==> src/rtl/toy_cpu_pkg.sv <==
// toy_cpu_pkg: shared definitions for the toy_cpu_gen2 accumulator processor.
//   - one-hot opcode constants (low 8 bits of the instruction word)
//   - FSM state enum, STATE bit index constants and the state -> one-hot helper
//   - RORW read/write encodings
//   - needs_operand(): which opcodes carry an operand word
// Optional feature macro: TOY_CPU_BRANCH_EN (JMP/JZ fetch an operand only when defined).
package toy_cpu_pkg;

    localparam logic [7:0] OpNop = 8'h00;
    localparam logic [7:0] OpLdi = 8'h01;
    localparam logic [7:0] OpLda = 8'h02;
    localparam logic [7:0] OpAdd = 8'h04;
    localparam logic [7:0] OpSta = 8'h08;
    localparam logic [7:0] OpJmp = 8'h10;
    localparam logic [7:0] OpJz  = 8'h20;
    localparam logic [7:0] OpHlt = 8'h80;

    // Encoding value equals the STATE bit position.
    typedef enum logic [2:0] {
        StFetch   = 3'd0,
        StDecode  = 3'd1,
        StOpFetch = 3'd2,
        StOpLatch = 3'd3,
        StMemRd   = 3'd4,
        StExec    = 3'd5,
        StWrite   = 3'd6,
        StHalt    = 3'd7
    } state_e;

    localparam int unsigned IdxFetch   = 0;
    localparam int unsigned IdxDecode  = 1;
    localparam int unsigned IdxOpFetch = 2;
    localparam int unsigned IdxOpLatch = 3;
    localparam int unsigned IdxMemRd   = 4;
    localparam int unsigned IdxExec    = 5;
    localparam int unsigned IdxWrite   = 6;
    localparam int unsigned IdxHalt    = 7;

    localparam logic RorwRead  = 1'b1;
    localparam logic RorwWrite = 1'b0;

    function automatic logic [7:0] state_onehot(state_e s);
        return 8'b1 << s;
    endfunction

    // Opcodes not listed here (other than HLT) execute as 2-cycle NOPs.
    function automatic logic needs_operand(logic [7:0] op);
        case (op)
            OpLdi, OpLda, OpAdd, OpSta: return 1'b1;
`ifdef TOY_CPU_BRANCH_EN
            OpJmp, OpJz:                return 1'b1;
`endif
            default:                    return 1'b0;
        endcase
    endfunction

endpackage

==> src/rtl/toy_cpu_gen2_if.sv <==
// toy_cpu_gen2_if: shared memory bus between the CPU (master) and the memory (slave).
//   ADDR   [ADDR_W] address            D_OUT [DATA_W] write data
//   MEM_EN          access request      RORW           1 = read, 0 = write
//   D_IN   [DATA_W] read data, valid the cycle after a read request
interface toy_cpu_gen2_if #(
    parameter int unsigned DATA_W = 8,
    parameter int unsigned ADDR_W = 8
);
    logic [ADDR_W-1:0] ADDR;
    logic [DATA_W-1:0] D_IN;
    logic [DATA_W-1:0] D_OUT;
    logic              MEM_EN;
    logic              RORW;

    modport master (output ADDR, output D_OUT, output MEM_EN, output RORW, input D_IN);
    modport slave  (input ADDR, input D_OUT, input MEM_EN, input RORW, output D_IN);
endinterface

==> src/rtl/toy_cpu_alu.sv <==
// toy_cpu_alu: combinational DATA_W-bit adder / pass unit.
//   a_i, b_i  operands (a = accumulator, b = memory data)
//   add_i     1: result = a + b with carry out; 0: result = b, carry 0
//   result_o, carry_o, zero_o (result == 0)
module toy_cpu_alu #(
    parameter int unsigned DATA_W = 8
) (
    input  logic [DATA_W-1:0] a_i,
    input  logic [DATA_W-1:0] b_i,
    input  logic              add_i,
    output logic [DATA_W-1:0] result_o,
    output logic              carry_o,
    output logic              zero_o
);
    logic [DATA_W:0] sum;

    always_comb begin
        sum = {1'b0, a_i} + {1'b0, b_i};
        if (add_i) begin
            {carry_o, result_o} = sum;
        end else begin
            {carry_o, result_o} = {1'b0, b_i};
        end
        zero_o = (result_o == '0);
    end
endmodule

==> src/rtl/toy_cpu_gen2.sv <==
// toy_cpu_gen2: parametrised accumulator processor fetching one-hot opcodes over a shared bus.
//   CLK     rising-edge clock
//   RESET   synchronous active-low reset
//   bus     toy_cpu_gen2_if.master (ADDR, D_IN, D_OUT, MEM_EN, RORW)
//   STATE   one-hot state, bit 0 FETCH .. bit 7 HALT
//   ZERO    accumulator-zero flag, CARRY carry of the last ADD, HALTED high in HALT
// Optional feature macro: TOY_CPU_BRANCH_EN enables JMP/JZ; otherwise they are NOPs.
module toy_cpu_gen2
    import toy_cpu_pkg::*;
#(
    parameter int unsigned       DATA_W   = 8,
    parameter int unsigned       ADDR_W   = 8,
    parameter logic [ADDR_W-1:0] RESET_PC = '0
) (
    input  logic                  CLK,
    input  logic                  RESET,
    toy_cpu_gen2_if.master        bus,
    output logic [7:0]            STATE,
    output logic                  ZERO,
    output logic                  CARRY,
    output logic                  HALTED
);
    state_e            state_q;
    logic [ADDR_W-1:0] pc_q;
    logic [ADDR_W-1:0] addr_q, addr_d;
    logic [7:0]        ir_q;
    logic [DATA_W-1:0] opr_q;
    logic [DATA_W-1:0] acc_q;
    logic              z_q, c_q;
    // Low for the first cycle after reset is released, so the first FETCH
    // starts only after the reset edge has seen RESET high.
    logic              run_q;

    logic [DATA_W-1:0] alu_res;
    logic              alu_carry, alu_zero, alu_add;
    logic              mem_en, rorw;
    logic [DATA_W-1:0] d_out;
    logic [7:0]        state_oh;

    // Only the low ADDR_W bits of OPR form an address.
    logic unused_opr;
    assign unused_opr = ^(opr_q >> ADDR_W);

    assign alu_add = (state_q == StExec) && (ir_q == OpAdd);

    toy_cpu_alu #(
        .DATA_W (DATA_W)
    ) u_alu (
        .a_i      (acc_q),
        .b_i      (bus.D_IN),
        .add_i    (alu_add),
        .result_o (alu_res),
        .carry_o  (alu_carry),
        .zero_o   (alu_zero)
    );

    always_comb begin
        mem_en   = 1'b0;
        rorw     = RorwRead;
        addr_d   = addr_q;
        d_out    = '0;
        state_oh = state_onehot(state_q);
        unique case (state_q)
            StFetch, StOpFetch: begin
                mem_en = 1'b1;
                addr_d = pc_q;
            end
            StMemRd: begin
                mem_en = 1'b1;
                addr_d = opr_q[ADDR_W-1:0];
            end
            StWrite: begin
                mem_en = 1'b1;
                rorw   = RorwWrite;
                addr_d = opr_q[ADDR_W-1:0];
                d_out  = acc_q;
            end
            default: ;
        endcase
        // RESET low wins immediately so a WRITE cycle in reset never reaches memory.
        if (!RESET || !run_q) begin
            mem_en   = 1'b0;
            rorw     = RorwRead;
            addr_d   = RESET_PC;
            d_out    = '0;
            state_oh = state_onehot(StFetch);
        end
    end

    assign bus.MEM_EN = mem_en;
    assign bus.RORW   = rorw;
    assign bus.ADDR   = addr_d;
    assign bus.D_OUT  = d_out;
    assign STATE      = state_oh;
    assign HALTED     = state_oh[IdxHalt];
    assign ZERO       = z_q;
    assign CARRY      = c_q;

    always_ff @(posedge CLK) begin
        if (!RESET) begin
            state_q <= StFetch;
            pc_q    <= RESET_PC;
            addr_q  <= RESET_PC;
            ir_q    <= '0;
            opr_q   <= '0;
            acc_q   <= '0;
            z_q     <= 1'b1;
            c_q     <= 1'b0;
            run_q   <= 1'b0;
        end else if (!run_q) begin
            run_q <= 1'b1;
        end else begin
            addr_q <= addr_d;
            unique case (state_q)
                StFetch: state_q <= StDecode;
                StDecode: begin
                    ir_q <= bus.D_IN[7:0];
                    pc_q <= pc_q + ADDR_W'(1);
                    if (bus.D_IN[7:0] == OpHlt) begin
                        state_q <= StHalt;
                    end else if (needs_operand(bus.D_IN[7:0])) begin
                        state_q <= StOpFetch;
                    end else begin
                        state_q <= StFetch;
                    end
                end
                StOpFetch: state_q <= StOpLatch;
                StOpLatch: begin
                    opr_q   <= bus.D_IN;
                    pc_q    <= pc_q + ADDR_W'(1);
                    state_q <= StFetch;
                    case (ir_q)
                        OpLdi: begin
                            acc_q <= alu_res;
                            z_q   <= alu_zero;
                        end
`ifdef TOY_CPU_BRANCH_EN
                        OpJmp: pc_q <= bus.D_IN[ADDR_W-1:0];
                        OpJz: begin
                            if (z_q) begin
                                pc_q <= bus.D_IN[ADDR_W-1:0];
                            end
                        end
`endif
                        OpLda, OpAdd: state_q <= StMemRd;
                        OpSta:        state_q <= StWrite;
                        default: ;
                    endcase
                end
                StMemRd: state_q <= StExec;
                StExec: begin
                    acc_q   <= alu_res;
                    z_q     <= alu_zero;
                    if (ir_q == OpAdd) begin
                        c_q <= alu_carry;
                    end
                    state_q <= StFetch;
                end
                StWrite: state_q <= StFetch;
                StHalt:  state_q <= StHalt;
                default: state_q <= StFetch;
            endcase
        end
    end
endmodule

==> src/flat_wrapper.sv <==
// flat-port wrapper written by rule: the top's interface ports become plain ports
module toy_cpu_gen2_flat import toy_cpu_pkg::*;
#(
    parameter int unsigned       DATA_W   = 8,
    parameter int unsigned       ADDR_W   = 8,
    parameter logic [ADDR_W-1:0] RESET_PC = '0
)
  (CLK, RESET, STATE, ZERO, CARRY, HALTED, bus_ADDR, bus_D_OUT, bus_MEM_EN, bus_RORW, bus_D_IN);
  toy_cpu_gen2_if #(.DATA_W(DATA_W), .ADDR_W(ADDR_W)) bus_i ();
  input  logic CLK;
  input  logic RESET;
  output logic [7:0] STATE;
  output logic ZERO;
  output logic CARRY;
  output logic HALTED;
  output wire logic [$bits(bus_i.ADDR)-1:0] bus_ADDR;
  output wire logic [$bits(bus_i.D_OUT)-1:0] bus_D_OUT;
  output wire logic [$bits(bus_i.MEM_EN)-1:0] bus_MEM_EN;
  output wire logic [$bits(bus_i.RORW)-1:0] bus_RORW;
  input wire logic [$bits(bus_i.D_IN)-1:0] bus_D_IN;
  assign bus_ADDR = bus_i.ADDR;
  assign bus_D_OUT = bus_i.D_OUT;
  assign bus_MEM_EN = bus_i.MEM_EN;
  assign bus_RORW = bus_i.RORW;
  assign bus_i.D_IN = bus_D_IN;
  toy_cpu_gen2 #(.DATA_W(DATA_W), .ADDR_W(ADDR_W), .RESET_PC(RESET_PC)) u_core (.CLK(CLK), .RESET(RESET), .bus(bus_i), .STATE(STATE), .ZERO(ZERO), .CARRY(CARRY), .HALTED(HALTED));
endmodule
==> config.mk <==
export PLATFORM = asap7
export DESIGN_NAME = toy_cpu_gen2_flat
export DESIGN_NICKNAME = d
export VERILOG_FILES = /design/src/rtl/toy_cpu_pkg.sv /design/src/rtl/toy_cpu_gen2_if.sv /design/src/rtl/toy_cpu_alu.sv /design/src/rtl/toy_cpu_gen2.sv /design/src/flat_wrapper.sv
export SDC_FILE = /design/constraint.sdc
export NUM_CORES = 1
export LEC_CHECK = 0
export ABC_AREA = 0
export CAP_MARGIN = 40
export CORE_MARGIN = 0.75
export CORE_UTILIZATION = 30
export CORNER = TC
export DETAILED_ROUTE_END_ITERATION = 8
export DONT_BUFFER_PORTS = 1
export GPL_TIMING_DRIVEN = 1
export SETUP_SLACK_MARGIN = 40.0
export SLEW_MARGIN = 20
export SYNTH_ARGS = -nofsm -noshare
export SYNTH_HDL_FRONTEND = slang
export SYNTH_SLANG_ARGS = --single-unit
==> constraint.sdc <==
# times in ps, capacitances in fF
create_clock -name CLK -period 960 [get_ports CLK]
set_input_delay 48 -clock CLK [delete_from_list [all_inputs] [get_ports CLK]]
set_output_delay 48 -clock CLK [all_outputs]
set_load 0.5 [all_outputs]
# Word-level counts from Yosys, hierarchy flattened
# Cells that the tools add are included.
totals:
  in_bits: 10
  output_inout_bits: 29
  word_cells: 73
  ff_bits: 46
classes:
  add_sub_neg: 2
  shift: 1
  n_reduce_logical: 19
  muxes: 25
  n_eq_ne: 17
ops:
  columns: ["operator", "n"]
  rows:
  - ["$mux W8", 6]
  - ["$pmux W8 S2", 2]
  - ["$pmux W3 S7", 1]
  - ["$eq A8 B1 Y1 const B", 2]
  - ["$eq A8 B2 Y1 const B", 2]
  - ["$eq A8 B3 Y1 const B", 2]
  - ["$eq A8 B4 Y1 const B", 2]
  - ["$eq A3 B3 Y1 const B", 4]
  - ["$mux W1", 12]
  - ["$reduce_or A2 Y1", 5]
  - ["$add A8 B8 Y9", 1]
  - ["$add A8 B1 Y8 const B", 1]
  - ["$eq A8 B8 Y1 const B", 1]
  - ["$logic_not A8 Y1", 1]
  - ["$reduce_or A4 Y1", 2]
  - ["$shl A1 B3 Y8 const A", 1]
  - ["$eq A3 B2 Y1 const B", 2]
  - ["$pmux W3 S2", 1]
  - ["$reduce_and A2 Y1", 3]
  - ["$reduce_and A3 Y1", 2]
  - ["$eq A3 B1 Y1 const B", 1]
  - ["$logic_not A3 Y1", 1]
  - ["$mux W3", 1]
  - ["$logic_not A1 Y1", 2]
  - ["other kinds (6)", 6]

# Longest topological paths before layout
# Gate-level depths: netlist of the first run.
depth:
  depth_word: 10
  mapped_depth: 10
  ltp_nobuf: 10

# Cells and area by module
# From an unflattened synthesis of the first run, not the netlist that was laid out.
hier_totals:
  cells_unflattened: 351
  area_unflattened_um2: 42.530
by_module_without_submodules:
  columns: ["module", "instances", "cells_each", "area_each_um2", "seq_area_each_um2"]
  rows:
  - ["toy_cpu_gen2", 1, 274, 34.555, 13.414]
  - ["toy_cpu_alu", 1, 77, 7.975, 0.000]

# Worst setup path before layout of the first run
# Ideal clock, no wire load.
synth_path:
  path_kind: "reg-to-reg"
  start: "reg u_core.acc_q[0]"
  end: "reg u_core.z_q (netlist: u_core.ZERO)"
  stages_incl_launch_ff: 10
  n_path_buf: 0
  path_slack_ps: 636.3
  arrival_ps: 303.9
  period_less_slack_ps: 323.7
  setup_ps: 19.8
  required_time_ps: 940.2
  cell_sequence: "DFFHQNx1 > INVx1 > AND2x2 > FAx1 > XOR2x2 > AND4x1 > XNOR2x2 > AND4x1 > AND5x1 > AO31x2"
synth_via:
  elab_chain_len: 5
synth_rtl:
  columns: ["element", "line_no", "source"]
  rows:
  - ["start, declared", "toy_cpu_gen2.sv:28", "logic [DATA_W-1:0] acc_q;"]
  - ["start signal, assigned", "toy_cpu_gen2.sv:134", "acc_q <= alu_res;"]
  - ["start signal, assigned", "toy_cpu_gen2.sv:152", "acc_q <= alu_res;"]
  - ["$add A8 B8 Y9 (*)", "toy_cpu_alu.sv:18", "sum = {1'b0, a_i} + {1'b0, b_i};"]
  - ["$mux W8 (*)", "toy_cpu_alu.sv:19", "if (add_i) begin"]
  - ["$logic_not A8 Y1 (*)", "toy_cpu_alu.sv:24", "zero_o = (result_o == '0);"]
  - ["$mux W1", "toy_cpu_gen2.sv:132", "case (ir_q)"]
  - ["$pmux W1 S2 (*)", "toy_cpu_gen2.sv:114", "unique case (state_q)"]
  - ["end signal, assigned", "toy_cpu_gen2.sv:135", "z_q <= alu_zero;"]
  - ["end signal, assigned", "toy_cpu_gen2.sv:153", "z_q <= alu_zero;"]
  - ["end, declared", "toy_cpu_gen2.sv:29", "logic z_q, c_q;"]
# Mark *: on every way between the ends. The rest lies on a longest branch, timed or not. The select of a mux whose other input is x is not followed.
# A chain may end at the register's enable or synchronous reset.

# Worst setup path in the final report of the first run
layout_path:
  start: "reg u_core.state_q[2]"
  end: "out STATE[3]"
layout_via:
  elab_chain_len: 2
layout_rtl:
  columns: ["element", "line_no", "source"]
  rows:
  - ["start, declared", "toy_cpu_gen2.sv:23", "state_e state_q;"]
  - ["start signal, assigned", "toy_cpu_gen2.sv:101", "state_q <= StFetch;"]
  - ["start signal, assigned", "toy_cpu_gen2.sv:115", "StFetch: state_q <= StDecode;"]
  - ["start signal, assigned", "toy_cpu_gen2.sv:120", "state_q <= StHalt;"]
  - ["$shl A1 B3 Y8", "toy_cpu_pkg.sv:43", "return 8'b1 << s;"]
  - ["$mux W8", "toy_cpu_gen2.sv:81", "if (!RESET || !run_q) begin"]
  - ["end, declared", "flat_wrapper.sv:12", "output logic [7:0] STATE;"]
# No other way between the ends.

==> results of run 1 <==
-- per-layer routing --
layer / up-vias / track usage / part of all wire / wire [um]
M5: 0 / 0.0153 / 0.022 / 20
M2: 1695 / 0.150 / 0.42 / 383
M4: 23 / 0.0244 / 0.10 / 92
M1: 1199 / - / - / -
M6: 0 / 0 / 0 / 0
M3: 183 / 0.115 / 0.46 / 420
M7: - / 0 / 0 / 0
-- how the worst min path moves through the flow --
stage | from | endpoint | slack, ps | depth (start not counted)
2_1_floorplan | RESET | u_core.run_q | 37 | 0
3_3_place_gp | RESET | u_core.run_q | 41 | 0
3_5_place_dp | RESET | u_core.run_q | 40 | 0
4_1_cts | RESET | u_core.run_q | 0.2 | 1
5_1_grt | bus_D_IN[4] | u_core.ir_q[4] | 0.3 | 1
6_report | bus_D_IN[4] | u_core.opr_q[4] | 3 | 1
-- sequential cells by signal, summed over array words and instances (netlist names) --
| register | count |
|---|---|
| u_core.acc_q | 8 |
| u_core.run_q | 1 |
| u_core.addr_q | 8 |
| u_core.ir_q | 8 |
| u_core.CARRY | 1 |
| u_core.ZERO | 1 |
| u_core.opr_q | 8 |
| u_core.state_q | 3 |
| u_core.pc_q | 8 |
-- Yosys cell counts, types with 9 or more instances --
master / count / area [sq um]
AND2x2: 23 / 2.01
AND3x1: 22 / 1.92
AND4x1: 13 / 1.33
AO21x1: 17 / 1.49
AOI21x1: 9 / 1.05
BUFx2: 19 / 1.39
DFFHQNx1: 46 / 13.4
INVx1: 31 / 1.36
NAND2x1: 34 / 2.97
NOR2x1: 14 / 1.22
OA211x2: 30 / 3.50
OR2x2: 12 / 1.05
OR3x1: 10 / 0.875
XNOR2x2: 9 / 1.44
-- critical path, stage by stage (launching register included) --
cell	delay, ps
DFFHQNx1	107
INVx2	50
OR4x1	97
NOR2x1	33
-- logic make-up (layout without fill, tap and decap cells) --
family          after synthesis  after routing
simple gates                143            143
compound gates               83             83
buf+inv                      58             52
flops                        46             46
xor+xnor                     13             13
fa+ha+maj                     6              6
-- layout make-up --
class	count	area [sq um]	area share
Inverter	33	1.49	0.0326
Sequential cell	46	13.4	0.294
Clock buffer	7	0.919	0.0201
Clock inverter	1	0.321	0.00703
Multi-Input combinational cell	245	26.1	0.573
Tap cell	88	2.57	0.0562
Timing Repair Buffer	11	0.802	0.0176
-- power by group through the flow --
stage	Clock, uW	Combinational, uW	Sequential [uW]
floorplan	0	20.8	63.2
global placement	0	18.9	64.7
detailed placement	0	18.9	64.7
CTS	39.8	19.4	62.3
global route	41.7	21.1	62.5
finish	39.3	20.1	62.3
-- metrics by stage --
stage          setup WS, ps  hold slack [ps]  utilization  power, uW  instance area, sq um
6_report                562             3.41        0.322        122                  45.6
3_5_place_dp            572             40.5        0.307       83.7                  43.6
4_1_cts                 563            0.153        0.318        121                  45.1
2_1_floorplan           636             37.4            -       84.0                  43.1
5_1_grt                 548            0.331        0.322        125                  45.6
3_3_place_gp            578             40.5        0.307       83.6                  43.6
==> reports/qor.yml, run 1 <==
status: "finished, final reports clean"
cts_tree: "built"
die_x_um: 13.5
synth-simple-area-share: 0.306
reg2reg_from: "u_core.state_q[2]"
grt_max_degree: 27
syn_area_sq_um: 43.1
worst-setup-path-type: "register to output port"
final_antenna_net_count: 0
numPortBuffers: 0
worst_pin_slew_ps: 142
p_leak_uw: 0.0381
mostFrequentLayoutCells: "DFFHQNx1, NAND2x1, INVx1, OA211x2, AND2x2"
start_kind: "register"
wire_per_inst_um: 2.13
die_y_um: 13.5
ctsHoldBuffers: 3
yosysSeqAreaShare: 0.311
drt-vias-per-instance: 7.19
cts.htree.levels: 2
ys_ff_latch: 46
finalCritPeriodShare: 0.414
cp_data_arrival_time_ps: 350
syn2layout_area_growth_pct: 5.92
row_count: 44
hold_path.class: "input pin to register"
worstPathRequired_ps: 912
synth_cell_type_count: 39
swShare: 0.278
cts_setup_buffers: 0
ctsLongestPathBuffers: 2
grt_pass1_vias: 2707
fin_nets: 353
pin_count: 39
p_comb_frac: 0.165
timing.final.crit_period_ps: 398
drtIter0Drc: 98
cts_buffers: 5
syn-num-nets: 360
drc_errors: 0
hpwl_um: 665
p_switching_uw: 33.8
slew_headroom: 0.557
internal_power_uw: 87.9
synthCells: 349
irDropWorstVdd_uv: 685
gp_congestion: 0.553
insertedDiodeCount: 0
final-hold-violation-count: 0
clkTransAtPathRegs_ps: 27
grt_usage: 0.0624
worst-path-max-fanout: 18
grt.overflow.total: 0
rrSetupSlack_ps: 569
layout_commonest_cell: "DFFHQNx1"
firstDrtPassIters: 4
crit_path_end_kind: "output port"
grt_first_pass_wirelength_um: 1410
coreArea_sq_um: 142
vias: 3100
synth_comb_area_leader: "simple AND/OR/NAND/NOR gates"
synth_compound_area_frac: 0.231
synth_ff_type: "DFFHQNx1"
avgSynthCellArea_sq_um: 0.123
drive_gt1_frac: 0.335
p_seq_frac: 0.512
worstSetupStartpoint: "u_core.state_q[2]"
clkPwrFrac: 0.323
synth.yosys.warnings: 1
clock_sinks: 46
ctsResizeCount: 0
root_buffer: "BUFx4"
dp.cells: 412
fin_skew_ps: 3.65
finalNonFillerCells: 431
setup_violations: 0
p_per_area_nw_per_um2: 2670
cap_violations: 0
rsz0062_at_grt: "false"
initial_utilization: 0.304
finalSetupTns_ps: 0
clkLatencyLatePin_ps: 59
rr_endpoint: "u_core.pc_q[7]"
dieArea_sq_um: 182
timing.fmax_ghz: 2.52
synth_xor_area_frac: 0.0487
ff2ff_path_depth: 7
synthAdderAreaFrac: 0.0200
slew_violations: 0
synthArstFlopShare: 0
crit_end: "STATE[3]"
drt_wl_total_um: 917
n_fill_cell: 658
Power figures use the tool's default switching activity.
==> run 2, diff against run 1 <==
- clock period: 960 -> 354 ps (I/O delays scaled with it)
==> reports/qor.yml, run 2 (synthesis results as in run 1) <==
status: "finished, final reports clean"
worst_pin_slew_ps: 137
rsz0062_at_grt: "true"
drive_gt1_frac: 0.394
worstPathRequired_ps: 404
worstHoldPathCells: 4
ff2ff_path_depth: 9
fin_area_sq_um: 47.7
drt_wl_total_um: 978
wire_per_inst_um: 2.14
finalCritPeriodShare: 0.897
vias: 3211
grt_pass1_vias: 2885
fin_skew_ps: 4.18
clkLatencyLatePin_ps: 60
rr_endpoint: "u_core.ZERO"
placed_cell_area_sq_um: 44.3
n_fill_cell: 680
worst-path-max-fanout: 2
min_to: "u_core.acc_q[5]"
numPortBuffers: 0
pin_count: 39
cts.htree.levels: 2
grt_first_pass_wirelength_um: 1500
hpwl_um: 673
dr_wl_m4_um: 94
coreArea_sq_um: 142
drtIter0Drc: 78
insertedDiodeCount: 0
firstDrtPassIters: 3
timing.final.crit_period_ps: 317
gp_congestion: 0.549
cts_buffers: 5
irDropWorstVdd_uv: 2200
m2_length_um: 401
rrSetupSlack_ps: 37
crit_path_end_kind: "register"
layout_commonest_cell: "DFFHQNx1"
finalSetupTns_ps: 0
hp-start: "bus_D_IN[5]"
reg2reg_from: "u_core.acc_q[0]"
setup_violations: 0
slew_headroom: 0.573
grt_usage: 0.0664
syn2layout_area_growth_pct: 10.8
grt_max_degree: 31
drt-vias-per-instance: 7.04
drc_errors: 0
mostFrequentLayoutCells: "DFFHQNx1, NAND2x1, OA211x2, INVx1, BUFx2"
worst-setup-path-type: "register to register"
fin_nets: 378
final-hold-violation-count: 0
cap_violations: 0
timing.fmax_ghz: 3.15
dieArea_sq_um: 182
start_kind: "register"
ctsLongestPathBuffers: 2
p_per_area_nw_per_um2: 7270
initial_utilization: 0.304
final_antenna_net_count: 0
grt.overflow.total: 0
row_count: 44
root_buffer: "BUFx4"
cp_data_arrival_time_ps: 367
cts_tree: "built"
p_leak_uw: 0.0419
clock_sinks: 46
holdWs_ps: 1.67
wl_m3_um: 467
hold_path.class: "input pin to register"
die_x_um: 13.5
die_y_um: 13.5
slew_violations: 0
clkTransAtPathRegs_ps: 31
==> run 2: cell types whose count changed in the layout (fill, tap and decap cells not counted), moves of 2 or more <==
cell,change
BUFx10,-2
BUFx2,+15
BUFx3,+9
INVx1,-2
INVx2,+2
OR4x1,-2
OR4x2,+2
==> run 2: through the flow <==
| stage | worst slack, ps | instances | util | power [uW] |
|---|---|---|---|---|
| global route | 26.9 | 456 | 0.337 | 356 |
| floorplan | 41.2 | 349 | - | 228 |
| global placement | 35.9 | 418 | 0.312 | 229 |
| detailed placement | 29.6 | 418 | 0.312 | 229 |
| finish | 36.5 | 456 | 0.337 | 347 |
| CTS | 34.3 | 454 | 0.335 | 349 |
==> run 2: metal layers <==
| metal | vias up | track usage | share of wire |
|---|---|---|---|
| M7 | - | 0 | 0 |
| M6 | 0 | 0 | 0 |
| M5 | 0 | 0.0114 | 0.014 |
| M4 | 17 | 0.0233 | 0.096 |
| M3 | 170 | 0.130 | 0.48 |
| M2 | 1775 | 0.157 | 0.41 |
| M1 | 1249 | - | - |
==> run 2: layout make-up <==
type / instances / area [sq um] / area share
clock buffer: 6 / 0.948 / 0.0199
clock inverter: 2 / 0.219 / 0.00458
inverter: 33 / 1.52 / 0.0318
multi-input combinational: 245 / 26.2 / 0.550
sequential: 46 / 13.4 / 0.281
tap: 88 / 2.57 / 0.0538
timing repair buffer: 36 / 2.83 / 0.0593
==> run 2: how the worst max path moves through the flow <==
stage | to | cells past startpoint | startpoint
after floorplan | u_core.ZERO | 9 | u_core.acc_q[0]
after global placement | u_core.ZERO | 10 | u_core.acc_q[0]
after detailed placement | u_core.ZERO | 9 | u_core.acc_q[0]
after CTS | u_core.ZERO | 8 | u_core.acc_q[1]
after global routing | u_core.acc_q[6] | 10 | u_core.acc_q[0]
final | u_core.ZERO | 9 | u_core.acc_q[0]
==> run 2: critical path, stage by stage (launching register included) <==
cell and delay [ps]:
DFFHQNx1 62, INVx2 14, AND2x4 20, FAx1 22, XOR2x2 39, AND4x1 29
XNOR2x2 26, AND4x1 29, AND5x1 43, AO31x2 22
==> run 2: report_power, final <==
part | leakage, uW | switching, uW | internal, uW
Sequential | 0.0102 | 5.60 | 160
Combinational | 0.0302 | 33.6 | 30.0
Clock | 0.00159 | 59.5 | 57.7
Total | 0.0419 | 98.8 | 248
==> run 2: what timing repair did <==
action	in CTS	in global routing
setup buffers	2	2
hold buffers	26	0
pin swaps	1	2
endpoints found under the setup margin	4	13
endpoints found under the hold margin	36	0
resized for setup	1	3
==> run 3, diff against run 2 <==
- REMOVE_ABC_BUFFERS: default -> 1
==> reports/qor.yml, run 3 (synthesis results as in run 1) <==
status: "finished, final reports clean"
row_count: 44
grt_usage: 0.0654
vias: 3299
drive_gt1_frac: 0.398
slew_violations: 0
internal_power_uw: 233
mostFrequentLayoutCells: "DFFHQNx1, NAND2x1, OA211x2, INVx1, BUFx2"
final-hold-violation-count: 0
cts_buffers: 5
worstPathRequired_ps: 403
cts.htree.levels: 2
layout_commonest_cell: "DFFHQNx1"
rr_endpoint: "u_core.ZERO"
gp_congestion: 0.556
ff2ff_path_depth: 10
final_antenna_net_count: 0
wire_per_inst_um: 2.11
grt_max_degree: 31
timing.fmax_ghz: 3.20
p_seq_frac: 0.509
slew_headroom: 0.595
timing.final.crit_period_ps: 312
finalSetupTns_ps: 0
ctsLongestPathBuffers: 2
p_leak_uw: 0.0414
drt_wl_total_um: 963
grt.overflow.total: 0
irDropWorstVdd_uv: 1700
numPortBuffers: 0
worstSetupStartpoint: "u_core.acc_q[0]"
fin_skew_ps: 4.51
clkPwrFrac: 0.294
drc_errors: 0
setup_violations: 0
setup_slack_ps: 41.6
die_x_um: 13.5
placed_cell_area_sq_um: 44.3
fin_area_sq_um: 47.6
hpwl_um: 660
fin_nets: 379
die_y_um: 13.5
power.total_uw: 327
rsz0062_at_grt: "true"
grt_pass1_vias: 2939
p_per_area_nw_per_um2: 6860
clkLatencyLatePin_ps: 59
pin_count: 39
n_fill_cell: 687
worst-path-max-fanout: 2
syn2layout_area_growth_pct: 10.6
grt_first_pass_wirelength_um: 1490
root_buffer: "BUFx4"
reg2reg_from: "u_core.acc_q[0]"
start_kind: "register"
hold_path.class: "input pin to register"
p_comb_frac: 0.197
pre_cts_ws_ps: 18.7
finalCritPeriodShare: 0.883
crit_path_end_kind: "register"
rrSetupSlack_ps: 42
cap_violations: 0
cts_tree: "built"
insertedDiodeCount: 0
swShare: 0.286
firstDrtPassIters: 4
clkTransAtPathRegs_ps: 29
drt-vias-per-instance: 7.22
clock_sinks: 46
post-route-util: 0.336
worst_pin_slew_ps: 130
cp_data_arrival_time_ps: 362
crit_end: "u_core.ZERO"
worst-setup-path-type: "register to register"
coreArea_sq_um: 142
initial_utilization: 0.304
worstHoldPathCells: 2
drtIter0Drc: 112
p_switching_uw: 93.3
dieArea_sq_um: 182
run 3: cell count changes in the layout (fill, tap and decap cells not counted), sizes merged:
| cell | before | now |
|---|---|---|
| BUF | 42 | 44 |
| INV | 35 | 34 |
run 3: per-stage QoR:
stage	hold WS, ps	std cells
finish	4.86	457
CTS	1.23	455
global placement	10.6	420
global route	4.90	457
floorplan	7.09	324
detailed placement	11.6	420
run 3: worst min-delay path by stage:
stage,startpoint,end,slack (ps)
2_1_floorplan,RESET,u_core.run_q,7
5_1_grt,bus_D_IN[5],u_core.acc_q[5],5
3_3_place_gp,RESET,u_core.run_q,11
4_1_cts,bus_D_IN[5],u_core.acc_q[5],1
6_report,RESET,u_core.addr_q[7],5
3_5_place_dp,RESET,u_core.run_q,12
run 3: power groups by stage:
stage	Combinational (uW)	Clock, uW	Sequential, uW
after floorplan	46.1	0	174
after global placement	56.1	0	173
after detailed placement	56.2	0	173
after CTS	63.8	95.8	166
after global routing	67.5	100	167
final	64.4	95.9	166
run 3: timing repair:
item | 4_1_cts | 5_1_grt
pin swaps | 3 | 11
endpoints found under the hold margin | 35 | 0
gates resized for setup | 3 | 4
setup buffers | 1 | 2
endpoints found under the setup margin | 4 | 4
gates cloned | 0 | 0
hold buffers | 26 | 0
run 3: worst max-delay path: stages (launching register included):
cell and delay (ps):
DFFHQNx1 61, INVx2 12, AND2x4 21, FAx1 27, INVx1 14, MAJx2 29, MAJx2 27, XNOR2x2 28
OA21x2 23, AND5x2 40, AO31x2 22
run 3: area by class of cell:
type | count | area (sq um) | area share
Multi-Input combinational cell | 245 | 26.4 | 0.554
Sequential cell | 46 | 13.4 | 0.282
Timing Repair Buffer | 37 | 2.86 | 0.0600
Tap cell | 88 | 2.57 | 0.0539
Inverter | 33 | 1.52 | 0.0318
Clock buffer | 7 | 0.787 | 0.0165
Clock inverter | 1 | 0.102 | 0.00214
run 3: per-layer routing:
layer | up-vias | GRT usage | routed length (um)
M1 | 1251 | - | -
M2 | 1819 | 0.163 | 413
M3 | 196 | 0.119 | 432
M4 | 33 | 0.0228 | 92
M5 | 0 | 0.0142 | 25
M6 | 0 | 0 | 0
M7 | - | 0 | 0
